===== src/rtl/res_station_bank_if.sv =====
// Issue, CDB and dispatch signal bundle for the reservation station bank.
// The slave modport is the station itself; the master modport drives it.
interface res_station_bank_if #(
    parameter int ENTRIES = 4,
    parameter int DATA_W  = 16,
    parameter int TAG_W   = 3,
    parameter int OP_W    = 4
);
    localparam int CNT_W = $clog2(ENTRIES + 1);

    logic              iss_valid;
    logic              iss_ready;
    logic [OP_W-1:0]   iss_op;
    logic [DATA_W-1:0] iss_vj;
    logic [DATA_W-1:0] iss_vk;
    logic [TAG_W-1:0]  iss_qj;
    logic [TAG_W-1:0]  iss_qk;
    logic [TAG_W-1:0]  iss_tag;
    logic              cdb_valid;
    logic [TAG_W-1:0]  cdb_tag;
    logic [DATA_W-1:0] cdb_value;
    logic              ex_valid;
    logic              ex_ready;
    logic [OP_W-1:0]   ex_op;
    logic [DATA_W-1:0] ex_vj;
    logic [DATA_W-1:0] ex_vk;
    logic [TAG_W-1:0]  ex_tag;
    logic [CNT_W-1:0]  count;

    modport master (
        output iss_valid, iss_op, iss_vj, iss_vk, iss_qj, iss_qk,
        output cdb_valid, cdb_tag, cdb_value, ex_ready,
        input  iss_ready, iss_tag, ex_valid, ex_op, ex_vj, ex_vk, ex_tag, count
    );

    modport slave (
        input  iss_valid, iss_op, iss_vj, iss_vk, iss_qj, iss_qk,
        input  cdb_valid, cdb_tag, cdb_value, ex_ready,
        output iss_ready, iss_tag, ex_valid, ex_op, ex_vj, ex_vk, ex_tag, count
    );
endinterface


===== src/rtl/res_station_bank.sv =====
// Tomasulo-style reservation station bank: issue into the lowest free entry,
// wake operands from the CDB, dispatch the lowest ready entry with a stall lock.
module res_station_bank #(
    parameter int ENTRIES  = 4,
    parameter int DATA_W   = 16,
    parameter int TAG_W    = 3,
    parameter int OP_W     = 4,
    parameter int BASE_TAG = 1
) (
    input  logic              clk,
    input  logic              rst_n,
    input  logic              flush_i,
    res_station_bank_if.slave bus
);
    localparam int CNT_W = $clog2(ENTRIES + 1);
    localparam int IDX_W = $clog2(ENTRIES);

    logic [ENTRIES-1:0] busy_q;
    logic [OP_W-1:0]    op_q [ENTRIES];
    logic [DATA_W-1:0]  vj_q [ENTRIES];
    logic [DATA_W-1:0]  vk_q [ENTRIES];
    logic [TAG_W-1:0]   qj_q [ENTRIES];
    logic [TAG_W-1:0]   qk_q [ENTRIES];
    logic               lock_q;
    logic [IDX_W-1:0]   sel_q;

    logic [ENTRIES-1:0] rdy_s;
    logic [IDX_W-1:0]   free_idx_s;
    logic [IDX_W-1:0]   rdy_idx_s;
    logic [IDX_W-1:0]   sel_idx_s;
    logic [CNT_W-1:0]   cnt_s;
    logic               cdb_hit_s;
    logic               issue_s;
    logic               dispatch_s;
    logic               ex_valid_s;
    logic               byp_j_s;
    logic               byp_k_s;

    // Lowest free / lowest ready entry search and busy population count
    always_comb begin
        free_idx_s = '0;
        rdy_idx_s  = '0;
        cnt_s      = '0;
        rdy_s      = '0;
        for (int i = ENTRIES - 1; i >= 0; i--) begin
            rdy_s[i]   = busy_q[i] && (qj_q[i] == '0) && (qk_q[i] == '0);
            free_idx_s = busy_q[i] ? free_idx_s : IDX_W'(i);
            rdy_idx_s  = rdy_s[i] ? IDX_W'(i) : rdy_idx_s;
            cnt_s      = cnt_s + CNT_W'(busy_q[i]);
        end
    end

    // A zero CDB tag would otherwise match every entry whose operand is already present
    assign cdb_hit_s  = bus.cdb_valid && (bus.cdb_tag != '0);
    assign issue_s    = bus.iss_valid && !(&busy_q);
    assign ex_valid_s = lock_q || (|rdy_s);
    assign sel_idx_s  = lock_q ? sel_q : rdy_idx_s;
    assign dispatch_s = ex_valid_s && bus.ex_ready;
    assign byp_j_s    = cdb_hit_s && (bus.iss_qj == bus.cdb_tag);
    assign byp_k_s    = cdb_hit_s && (bus.iss_qk == bus.cdb_tag);

    // Output view: all outputs derive only from registered entry state
    always_comb begin
        bus.iss_ready = !(&busy_q);
        bus.iss_tag   = TAG_W'(BASE_TAG) + TAG_W'(free_idx_s);
        bus.count     = cnt_s;
        bus.ex_valid  = ex_valid_s;
        if (ex_valid_s) begin
            bus.ex_op  = op_q[sel_idx_s];
            bus.ex_vj  = vj_q[sel_idx_s];
            bus.ex_vk  = vk_q[sel_idx_s];
            bus.ex_tag = TAG_W'(BASE_TAG) + TAG_W'(sel_idx_s);
        end else begin
            bus.ex_op  = '0;
            bus.ex_vj  = '0;
            bus.ex_vk  = '0;
            bus.ex_tag = '0;
        end
    end

    // Entry storage: flush outranks issue, CDB wakeup and dispatch
    always_ff @(posedge clk or negedge rst_n) begin
        if (!rst_n) begin
            busy_q <= '0;
            for (int i = 0; i < ENTRIES; i++) begin
                op_q[i] <= '0;
                vj_q[i] <= '0;
                vk_q[i] <= '0;
                qj_q[i] <= '0;
                qk_q[i] <= '0;
            end
        end else if (flush_i) begin
            busy_q <= '0;
            for (int i = 0; i < ENTRIES; i++) begin
                op_q[i] <= '0;
                vj_q[i] <= '0;
                vk_q[i] <= '0;
                qj_q[i] <= '0;
                qk_q[i] <= '0;
            end
        end else begin
            for (int i = 0; i < ENTRIES; i++) begin
                if (cdb_hit_s && busy_q[i] && (qj_q[i] == bus.cdb_tag)) begin
                    vj_q[i] <= bus.cdb_value;
                    qj_q[i] <= '0;
                end
                if (cdb_hit_s && busy_q[i] && (qk_q[i] == bus.cdb_tag)) begin
                    vk_q[i] <= bus.cdb_value;
                    qk_q[i] <= '0;
                end
                if (dispatch_s && (sel_idx_s == IDX_W'(i))) begin
                    busy_q[i] <= 1'b0;
                end
                // Issue targets a free entry, so it never collides with wakeup or dispatch
                if (issue_s && (free_idx_s == IDX_W'(i))) begin
                    busy_q[i] <= 1'b1;
                    op_q[i]   <= bus.iss_op;
                    vj_q[i]   <= byp_j_s ? bus.cdb_value : bus.iss_vj;
                    qj_q[i]   <= byp_j_s ? '0 : bus.iss_qj;
                    vk_q[i]   <= byp_k_s ? bus.cdb_value : bus.iss_vk;
                    qk_q[i]   <= byp_k_s ? '0 : bus.iss_qk;
                end
            end
        end
    end

    // Selection lock keeps ex_* stable while the functional unit stalls
    always_ff @(posedge clk or negedge rst_n) begin
        if (!rst_n) begin
            lock_q <= 1'b0;
            sel_q  <= '0;
        end else if (flush_i) begin
            lock_q <= 1'b0;
            sel_q  <= '0;
        end else begin
            lock_q <= ex_valid_s && !bus.ex_ready;
            sel_q  <= sel_idx_s;
        end
    end
endmodule


===== src/flat_wrapper.sv =====
// flat-port wrapper written by rule: the top's interface ports become plain ports
module res_station_bank_flat 
#(
    parameter int ENTRIES  = 4,
    parameter int DATA_W   = 16,
    parameter int TAG_W    = 3,
    parameter int OP_W     = 4,
    parameter int BASE_TAG = 1
)
  (clk, rst_n, flush_i, bus_iss_valid, bus_iss_op, bus_iss_vj, bus_iss_vk, bus_iss_qj, bus_iss_qk, bus_cdb_valid, bus_cdb_tag, bus_cdb_value, bus_ex_ready, bus_iss_ready, bus_iss_tag, bus_ex_valid, bus_ex_op, bus_ex_vj, bus_ex_vk, bus_ex_tag, bus_count);
  res_station_bank_if #(.ENTRIES(ENTRIES), .DATA_W(DATA_W), .TAG_W(TAG_W), .OP_W(OP_W)) bus_i ();
  input  logic clk;
  input  logic rst_n;
  input  logic flush_i;
  input wire logic [$bits(bus_i.iss_valid)-1:0] bus_iss_valid;
  input wire logic [$bits(bus_i.iss_op)-1:0] bus_iss_op;
  input wire logic [$bits(bus_i.iss_vj)-1:0] bus_iss_vj;
  input wire logic [$bits(bus_i.iss_vk)-1:0] bus_iss_vk;
  input wire logic [$bits(bus_i.iss_qj)-1:0] bus_iss_qj;
  input wire logic [$bits(bus_i.iss_qk)-1:0] bus_iss_qk;
  input wire logic [$bits(bus_i.cdb_valid)-1:0] bus_cdb_valid;
  input wire logic [$bits(bus_i.cdb_tag)-1:0] bus_cdb_tag;
  input wire logic [$bits(bus_i.cdb_value)-1:0] bus_cdb_value;
  input wire logic [$bits(bus_i.ex_ready)-1:0] bus_ex_ready;
  output wire logic [$bits(bus_i.iss_ready)-1:0] bus_iss_ready;
  output wire logic [$bits(bus_i.iss_tag)-1:0] bus_iss_tag;
  output wire logic [$bits(bus_i.ex_valid)-1:0] bus_ex_valid;
  output wire logic [$bits(bus_i.ex_op)-1:0] bus_ex_op;
  output wire logic [$bits(bus_i.ex_vj)-1:0] bus_ex_vj;
  output wire logic [$bits(bus_i.ex_vk)-1:0] bus_ex_vk;
  output wire logic [$bits(bus_i.ex_tag)-1:0] bus_ex_tag;
  output wire logic [$bits(bus_i.count)-1:0] bus_count;
  assign bus_i.iss_valid = bus_iss_valid;
  assign bus_i.iss_op = bus_iss_op;
  assign bus_i.iss_vj = bus_iss_vj;
  assign bus_i.iss_vk = bus_iss_vk;
  assign bus_i.iss_qj = bus_iss_qj;
  assign bus_i.iss_qk = bus_iss_qk;
  assign bus_i.cdb_valid = bus_cdb_valid;
  assign bus_i.cdb_tag = bus_cdb_tag;
  assign bus_i.cdb_value = bus_cdb_value;
  assign bus_i.ex_ready = bus_ex_ready;
  assign bus_iss_ready = bus_i.iss_ready;
  assign bus_iss_tag = bus_i.iss_tag;
  assign bus_ex_valid = bus_i.ex_valid;
  assign bus_ex_op = bus_i.ex_op;
  assign bus_ex_vj = bus_i.ex_vj;
  assign bus_ex_vk = bus_i.ex_vk;
  assign bus_ex_tag = bus_i.ex_tag;
  assign bus_count = bus_i.count;
  res_station_bank #(.ENTRIES(ENTRIES), .DATA_W(DATA_W), .TAG_W(TAG_W), .OP_W(OP_W), .BASE_TAG(BASE_TAG)) u_core (.clk(clk), .rst_n(rst_n), .flush_i(flush_i), .bus(bus_i));
endmodule

===== config.mk =====
export PLATFORM = asap7
export DESIGN_NAME = res_station_bank_flat
export DESIGN_NICKNAME = d
export VERILOG_FILES = /design/src/rtl/res_station_bank_if.sv /design/src/rtl/res_station_bank.sv /design/src/flat_wrapper.sv
export SDC_FILE = /design/constraint.sdc
export NUM_CORES = 1
export LEC_CHECK = 0
export ABC_AREA = 0
export BUFFER_PORTS_ARGS = -buffer_cell BUFx2_ASAP7_75t_R
export CORE_MARGIN = 0.75
export CORE_UTILIZATION = 60
export CORNER = WC
export CTS_BUF_LIST = BUFx4_ASAP7_75t_R
export DETAILED_ROUTE_END_ITERATION = 10
export GPL_TIMING_DRIVEN = 0
export PLACE_DENSITY = 0.86
export SYNTH_ARGS = -nofsm -noshare
export SYNTH_HDL_FRONTEND = slang
export SYNTH_SLANG_ARGS = --single-unit

===== constraint.sdc =====
# times in ps, capacitances in fF
create_clock -name clk -period 580 [get_ports clk]
set_input_delay 29 -clock clk [delete_from_list [all_inputs] [get_ports clk]]
set_output_delay 29 -clock clk [all_outputs]
set_load 0.5 [all_outputs]

==> results.yml, run 1 <==
clocking:
  insertion_delay_ps: 121
  cts-buffers-inserted: 17
  cts_tree: "built"
  clock-sinks: 175
  clk_pin_slew_worst_paths_ps: 45
  clock_path_buffers: 2
  cts_max_level: 4
  clockRootBuffer: "BUFx4"
place:
  place_congestion: 0.647
  place_inst: 1653
  portBuffers: 113
  dpl_cell_area_um2: 191
  dp_hpwl_mm: 3.60
routing:
  drt_wl_total_mm: 5.00
  post_drt_wl_per_cell_um: 2.83
  initialDrtViolationCount: 470
  vias_per_cell: 8.26
  drc_errors: 0
  via_count: 14600
  dr.pass1.iters: 4
  ant_nets: 0
worst_setup_path:
  cpLargestDelayFamily: "buffers and inverters"
  critPathBufInv: 5
  worstSetupStartpointType: "flop"
  rrSetupSlack_ps: -1
  crit_chain: "BUFx6f, INVx3, AND4x2, OR3x1, OA22x2, BUFx6f, BUFx6f, AO32x1, OA21x2, BUFx3"
  max_stage_delay_ps: 112
  crit_arrival_ps: 617
  cpMostUsedCell: "BUFx6f"
  slowest_stage: "DFFASRHQNx1"
  worstSetupPathType: "flop to output pin"
  cp-end-kind: "output pin"
  path_max_fanout: 6
  crit_required_ps: 551
sta:
  slew_viol_final: 0
  setup_violations: 42
  fmax_mhz: 1550
  hold_viol_final: 0
  finalSetupTns_ps: -2104
  worst_pin_slew_ps: 177
  min_period_ps: 646
  fin_crit_sh_pct: 111
  relSlewSlack_pct: 44.5
  clock_skew_ps: 10.5
  rsz0062_at_grt: "true"
  setup_ws_ps: -66.4
layout:
  layout-drive-gt1-share_pct: 48.4
  nFillCells: 1358
  finalInstanceArea_um2: 205
  seq_area_um2: 66.3
  fin_cells: 1768
  insertedDiodeCount: 0
  multi_input_area_um2: 84.2
  nNetsFinal: 1700
  area_growth_syn_to_layout_pct: 20.6
floorplanning:
  initial_core_util_pct: 60.4
  fp.coreArea_um2: 281
  dieArea_um2: 336
  fp.dieW_um: 18.3
  row_count: 62
  die_h_um: 18.3
  io_pins: 114
grt:
  grt_pass1_vias: 13000
  grt_first_pass_wirelength_mm: 7.29
  grt_use_m2_pct: 38.5
  grt_overflow_total: 0
  grt_max_degree: 68
  busiest_layer: "M2"
  track_usage_pct: 17.7
  m4_usage_pct: 4.28
  use_m3_pct: 38.4
logic_synthesis:
  yosysUniqueCellTypes: 38
  yosysSeqAreaShare_pct: 39.1
  syn_inst: 1239
  synth_area_per_cell_um2: 0.137
  yosys_warnings: 1
  ys_seq_elements: 175
  ys.flop_type: "DFFASRHQNx1"
  syn_area_um2: 170
  synthArstFlopShare_pct: 100
run_status:
  status: "complete, but fails checks"
  violations: "setup timing"
power:
  ir_drop_mv: 1.55
  p_leak_uw: 2.31
  power_density_mw_per_mm2: 3130
worst_hold_path:
  hold_path.class: "primary input to flop"
job:
  maxCapViolations: 0
==> metal layers <==
metal | vias up | wire length [µm]
M7 | - | 0
M6 | 0 | 0
M5 | 2 | 210
M4 | 207 | 839
M3 | 1704 | 2590
M2 | 7784 | 1360
M1 | 4915 | -
==> placed cells by master, fill, tap and decap left out, types with 4 or more instances in the layout <==
cell type	instances
BUFx2	251
DFFASRHQNx1	175
TIEHIx1	175
OA21x2	135
AO32x1	112
AO21x1	104
BUFx3	92
INVx1	91
OR2x2	86
NOR2x1	72
OA211x2	52
AOI211x1	37
BUFx6f	28
NAND2x1	28
XNOR2x2	27
AND2x4	23
BUFx4	17
AND2x2	16
OAI22x1	14
AO21x2	11
AND3x1	9
BUFx4f	9
OR5x1	8
BUFx12f	7
AND4x1	6
OR3x1	5
INVx3	4
XOR2x1	4
INVx6	4
==> report_power, final <==
part,switching (µW),internal (µW)
logic,118,126
registers,12.5,220
clock network,109,52.9
total,240,400
==> cells by family (layout without fill, tap and decap cells) <==
family          count (synthesis)  count (layout)  share of synthesized area (%)
xor+xnor                       33              33                           3.15
flops                         175             175                           39.1
compound gates                471             472                           30.9
simple gates                  269             269                           15.0
buf+inv                       289             519                           11.7
fa+ha+maj                       1               1                          0.120
other cells                     1             175                         0.0258
==> synthesized netlist by cell type (2+ instances only) <==
cell type	n	area (µm²)
DFFASRHQNx1	175	66.3
AND3x1	10	0.875
OR3x1	6	0.525
OA211x2	52	6.07
AND5x1	2	0.233
XOR2x1	4	0.700
AND2x2	18	1.57
AOI211x1	37	6.47
OR5x1	8	0.933
BUFx2	138	10.1
AOI21x1	2	0.233
BUFx5	2	0.233
XOR2x2	2	0.321
OAI22x1	14	2.04
OR5x2	2	0.262
OR2x2	86	7.52
BUFx12f	2	0.525
AO32x1	112	13.1
NAND2x1	31	2.71
AND2x4	21	3.06
INVx1	94	4.11
AO21x2	11	1.12
NOR2x1	73	6.39
BUFx6f	5	0.729
OA21x2	135	13.8
OAI21x1	2	0.233
AND4x1	8	0.816
AO21x1	104	9.10
XNOR2x2	27	4.33
BUFx3	48	4.20
==> registers in the layout, summed over array words and instances (netlist names) <==
name,count
u_core.busy_q,4
u_core.vj_q,64
u_core.qj_q,12
u_core.op_q,16
u_core.sel_q,2
u_core.vk_q,64
u_core.qk_q,12
u_core.lock_q,1
==> repair_timing <==
action                                 4_1_cts  5_1_grt
setup endpoints to repair                   73       72
setup buffers                               39        6
cloned                                       6        0
endpoints found under the hold margin      155       11
hold buffers                                29        6
pin swaps                                   15       13
==> worst min-delay path: cells and delay by family <==
family                 cells  cell delay (ps)
AO/OA/AOI/OAI              3               93
buffers and inverters      1               32
==> final cells by class <==
type	count	share of cell area [%]
Inverter	94	2.04
Buffer	194	8.87
Sequential cell	175	32.4
Tap cell	124	1.77
Clock buffer	17	0.847
Clock inverter	14	0.862
Timing Repair Buffer	200	8.33
Multi-Input combinational cell	775	41.1
Tie cell	175	3.74
==> path summary, 6_finish.rpt <==
kind | cells after the start | to | start
min in group asynchronous | 5 | u_core.vk_q[29] | rst_n
worst max register to register | 8 | u_core.vk_q[59] | u_core.busy_q[0]
worst min-delay path | 4 | u_core.vk_q[1] | bus_cdb_value[1]
max in group asynchronous | 6 | u_core.qj_q[6] | rst_n
worst min register to register | 1 | u_core.qj_q[4] | u_core.qj_q[4]
worst max-delay path | 10 | bus_ex_vk[4] | u_core.busy_q[1]
==> stage by stage <==
stage / hold WS (ps) / power [µW] / util, % / setup WS, ps
floorplan: 0.752 / 404 / - / 63.7
global placement: 77.4 / 454 / 67.3 / -45.0
detailed placement: 67.4 / 458 / 67.8 / -42.3
CTS: 0.396 / 629 / 72.1 / -50.3
global route: 0.113 / 657 / 72.8 / -71.9
finish: 6.58 / 642 / 72.8 / -66.4
Note: power is estimated with default switching activity, not from simulation.
==> inputs of run 2 (changes only) <==
RECOVER_POWER = 50   (was unset)
==> run 2 against run 1 <==
The run ends with slew limit, setup timing unresolved. Non-clock buffer count is the same. Clock power is essentially flat. Critical path depth stayed put. Clock-buffer cell count did not move. Register-to-register slack hardly changed. First-iteration DRC count increased by 2.3%. Sequential share of layout area up 0.14 points. Global-route usage did not move. Sequential power is essentially flat. Critical endpoint unchanged. Largest cell class unchanged.
==> results.yml, run 2 (synthesized netlist as in run 1, its figures left out) <==
run_status:
  status: "complete, but fails checks"
  violations: "slew limit, setup timing"
layout:
  final_common_cell: "BUFx2"
  nNetsFinal: 1700
  area_growth_syn_to_layout_pct: 20.1
  most-common-layout-cells: "BUFx2 (254), DFFASRHQNx1 (175), TIEHIx1 (175), OA21x2 (135), AO32x1 (112)"
  layout-drive-gt1-share_pct: 48.4
  fin_cells: 1768
  reg_top3: "u_core.vj_q (64), u_core.vk_q (64), u_core.op_q (16)"
  nFillCells: 1362
  insertedDiodeCount: 0
routing:
  wl_m2_mm: 1.36
  initialDrtViolationCount: 481
  drt_wl_total_mm: 5.01
  drc_errors: 0
  via_count: 14700
  wl_m4_um: 830
  ant_nets: 0
  post_drt_wl_per_cell_um: 2.83
  vias_per_cell: 8.30
  dr.pass1.iters: 4
  routed-wl-m3_mm: 2.61
place:
  place_inst: 1653
  dp_hpwl_mm: 3.60
  portBuffers: 113
  pre_cts_ws_ps: -42.3
  place_congestion: 0.647
worst_hold_path:
  hold_depth: 4
  hold_path.class: "primary input to flop"
sta:
  setup_ws_ps: -65.6
  relSlewSlack_pct: -50.6
  setup_violations: 42
  slew_viol_final: 134
  finalSetupTns_ps: -2097
  rsz0062_at_grt: "true"
  hold_viol_final: 0
  worst_pin_slew_ps: 482
  clock_skew_ps: 10.3
  fin_crit_sh_pct: 111
  fmax_mhz: 1550
  min_period_ps: 646
worst_setup_path:
  crit_required_ps: 551
  crit_arrival_ps: 617
  worstSetupStartpointType: "flop"
  rrSetupSlack_ps: -2
  crit_path_start: "u_core.busy_q[1]"
  r2r_end: "u_core.vk_q[59]"
  reg2regPathDepth: 8
  worstSetupPathType: "flop to output pin"
  path_max_fanout: 6
  cp-end-kind: "output pin"
  timing.rr.start: "u_core.busy_q[0]"
  crit_end: "bus_ex_vk[4]"
power:
  p_switching_uw: 240
  ir_drop_mv: 1.55
  p_int_uw: 398
  power_frac_comb_pct: 38.2
  power_density_mw_per_mm2: 3140
  p_leak_uw: 2.29
  pwr-share-clk_pct: 25.3
  p_sw_share_pct: 37.5
  seq_power_share_pct: 36.4
floorplanning:
  row_count: 62
  initial_core_util_pct: 60.4
  dieArea_um2: 336
  io_pins: 114
  fp.dieW_um: 18.3
  die_h_um: 18.3
  fp.coreArea_um2: 281
grt:
  grt_max_degree: 68
  grt_first_pass_wirelength_mm: 7.29
  grt_overflow_total: 0
  track_usage_pct: 17.7
  grt_pass1_vias: 13000
clocking:
  cts-buffers-inserted: 17
  cts_max_level: 4
  clock-sinks: 175
  clk_pin_slew_worst_paths_ps: 46
  insertion_delay_ps: 120
  clockRootBuffer: "BUFx4"
  cts_tree: "built"
  clock_path_buffers: 2
job:
  maxCapViolations: 0
run 2: changes by cell type in the layout (fill, tap and decap cells not counted):
cell and delta:
BUFx4 +1, BUFx8 -2, BUFx24 -2, BUFx2 +3
run 2: worst min-delay path by stage:
| stage | startpoint | end | slack (ps) |
|---|---|---|---|
| detailed placement | rst_n | u_core.vk_q[25] | 67 |
| finish | bus_cdb_value[1] | u_core.vk_q[17] | 6 |
| CTS | bus_ex_ready | u_core.busy_q[3] | 0.4 |
| global placement | bus_ex_ready | u_core.lock_q | 77 |
| global route | bus_cdb_value[1] | u_core.vk_q[1] | 0.1 |
| floorplan | rst_n | u_core.busy_q[0] | 0.8 |
run 2: timing repair:
item                       CTS  global route
setup buffers               39             6
pin swaps                   15            13
setup endpoints to repair   73            72
hold buffers                29             6
cloned                       6             0
hold endpoints to repair   155            11
run 2: final cells by class:
cell class                      count  area, µm²  share of cell area [%]
Clock buffer                       17       1.74                   0.851
Tap cell                          124       3.62                    1.77
Inverter                           94       4.17                    2.05
Clock inverter                     14       1.76                   0.866
Multi-Input combinational cell    775       84.2                    41.3
Sequential cell                   175       66.3                    32.5
Tie cell                          175       7.65                    3.76
Timing Repair Buffer              200       16.2                    7.93
Buffer                            194       18.2                    8.91
run 2: worst max-delay path: stages (launching register included):
cell and delay [ps]:
DFFASRHQNx1 112, BUFx6f 39, INVx3 10, AND4x2 62, OR3x1 44, OA22x2 48
BUFx6f 39, BUFx6f 33, AO32x1 42, OA21x2 39, BUFx3 25
run 2: power by group through the flow:
| stage | clock, µW | combinational (µW) | sequential, µW |
|---|---|---|---|
| CTS | 160 | 236 | 233 |
| global route | 170 | 251 | 235 |
| finish | 162 | 245 | 234 |
| floorplan | 0 | 167 | 238 |
| detailed placement | 0 | 219 | 240 |
| global placement | 0 | 214 | 240 |
run 2: through the flow:
step | power [µW] | utilization [%] | cell area, µm² | hold slack, ps
3_3_place_gp | 454 | 67.3 | 189 | 77.4
6_report | 641 | 72.5 | 204 | 6.27
3_5_place_dp | 458 | 67.8 | 191 | 67.4
4_1_cts | 629 | 72.1 | 203 | 0.396
5_1_grt | 655 | 72.5 | 204 | 0.113
2_1_floorplan | 404 | - | 177 | 0.752
run 2: per-layer routing:
metal,track usage (%),share of wire [%],up-vias
M1,-,-,4914
M2,38.5,27,7852
M3,38.4,52,1702
M4,4.28,17,201
M5,5.29,4.2,4
M6,0,0.040,0
M7,0,0,-
==> inputs of run 3 (changes only) <==
PLACE_DENSITY = 0.82   (was 0.86)
==> run 3 against run 2 <==
The run still ends with slew limit, setup timing unresolved. Global-route usage about the same. Sequential share of layout area up 0.23 points. Routed wire length down 0.68%. Clock skew up 0.58 ps. Clock power down 6%. Power down 2.0%. Setup slack better by 10 ps. Sequential cell count unchanged. Design area down 0.71%. Maximum frequency up 1.6%. Utilization down 0.51 points. Largest cell class unchanged. Largest power group unchanged.
==> results.yml, run 3 (synthesized netlist as in run 1, its figures left out) <==
run_status:
  status: "complete, but fails checks"
  violations: "slew limit, setup timing"
sta:
  worst_pin_slew_ps: 443
  rsz0062_at_grt: "true"
  slew_viol_final: 178
  setup_ws_ps: -55.3
  fmax_mhz: 1570
  hold_viol_final: 0
  fin_crit_sh_pct: 110
  clock_skew_ps: 10.9
  setup_violations: 39
  min_period_ps: 635
  relSlewSlack_pct: -38.6
layout:
  area_growth_syn_to_layout_pct: 19.2
  most-common-layout-cells: "BUFx2 (261), DFFASRHQNx1 (175), TIEHIx1 (175), OA21x2 (135), AO32x1 (112)"
  nNetsFinal: 1701
  reg_top3: "u_core.vj_q (64), u_core.vk_q (64), u_core.op_q (16)"
  insertedDiodeCount: 0
  final_common_cell: "BUFx2"
  nFillCells: 1466
  layout-drive-gt1-share_pct: 48.4
grt:
  busiest_layer: "M3"
  grt_pass1_vias: 12800
  track_usage_pct: 17.7
  grt_max_degree: 64
  grt_use_m2_pct: 38.6
  grt_first_pass_wirelength_mm: 7.28
  m4_usage_pct: 4.70
  use_m3_pct: 39.0
  grt_overflow_total: 0
routing:
  post_drt_wl_per_cell_um: 2.81
  drc_errors: 0
  ant_nets: 0
  vias_per_cell: 8.22
  wl_m4_um: 820
  initialDrtViolationCount: 401
  wl_m2_mm: 1.40
  routed-wl-m3_mm: 2.58
  via_count: 14500
  drt_wl_total_mm: 4.98
  dr.pass1.iters: 4
worst_setup_path:
  worstSetupStartpointType: "flop"
  crit_arrival_ps: 606
  crit_required_ps: 551
  worstSetupPathType: "flop to output pin"
  path_max_fanout: 6
  cp-end-kind: "output pin"
floorplanning:
  io_pins: 114
  row_count: 62
  fp.dieW_um: 18.3
  initial_core_util_pct: 60.4
  dieArea_um2: 336
  fp.coreArea_um2: 281
  die_h_um: 18.3
power:
  totalPowerFinal_uw: 628
  ir_drop_mv: 1.58
  power_density_mw_per_mm2: 3100
  p_leak_uw: 2.26
place:
  portBuffers: 113
  place_congestion: 0.651
  dp_hpwl_mm: 3.59
  pre_cts_ws_ps: -44.7
clocking:
  cts-buffers-inserted: 17
  cts_tree: "built"
  clock_path_buffers: 2
  clk_pin_slew_worst_paths_ps: 44
  insertion_delay_ps: 120
  cts_max_level: 4
  clock-sinks: 175
  clockRootBuffer: "BUFx4"
job:
  maxCapViolations: 0
worst_hold_path:
  hold_path.class: "primary input to flop"
-- run 3: final cells by class --
type	instances	area (µm²)	share of cell area (%)
buffer	194	18.2	9.01
clock buffer	19	1.94	0.958
clock inverter	11	0.860	0.425
inverter	94	4.18	2.07
multi-input combinational	775	84.1	41.6
sequential	175	66.3	32.8
tap	124	3.62	1.79
tie	175	7.65	3.78
timing repair buffer	201	15.5	7.64
-- run 3: power by group --
group	switching, µW	internal [µW]
Sequential	12.4	221
Clock	99.8	52.5
Combinational	118	122
Total	230	396
-- run 3: worst paths after layout --
path | start | cells past startpoint | slack (ps) | to
worst max-delay path | u_core.busy_q[3] | 10 | -55 | bus_ex_vk[5]
max in group asynchronous | rst_n | 5 | 366 | u_core.vj_q[4]
worst min-delay path | bus_cdb_value[15] | 4 | 7 | u_core.vj_q[15]
min in group asynchronous | rst_n | 5 | 91 | u_core.op_q[15]
worst max register to register | u_core.busy_q[0] | 7 | 0.05 | u_core.vj_q[21]
worst min register to register | u_core.qj_q[4] | 1 | 93 | u_core.qj_q[4]
-- run 3: timing repair --
action                                 CTS  global route
pin swaps                               17            11
hold buffers                            27             5
setup endpoints to repair               81            92
endpoints found under the hold margin  119             8
cloned                                   4             0
setup buffers                           38            13
-- run 3: per-stage QoR --
| step | hold WS, ps | cells | TNS, ps | util [%] | area, µm² |
|---|---|---|---|---|---|
| CTS | 0.107 | 1750 | -1521 | 71.8 | 202 |
| finish | 7.02 | 1768 | -1877 | 72.0 | 202 |
| global route | 2.26 | 1768 | -2405 | 72.0 | 202 |
| floorplan | 0.752 | 1413 | 0 | - | 177 |
| global placement | 77.3 | 1650 | -2189 | 67.3 | 189 |
| detailed placement | 53.8 | 1652 | -1454 | 67.7 | 190 |
-- run 3: worst max-delay path, stage by stage (launching register included) --
cell         delay [ps]
DFFASRHQNx1         104
BUFx6f               36
INVx2                 9
AND4x2               66
AOI21x1              38
OAI21x1              41
BUFx6f               50
BUFx12f              34
AOI211x1             28
OA21x2               48
BUFx3                29
-- run 3: metal layers --
metal  part of all wire, %  up-vias
M1                       -     4916
M2                      28     7823
M3                      52     1605
M4                      16      182
M5                     3.3        6
M6                    0.16        0
M7                       0        -
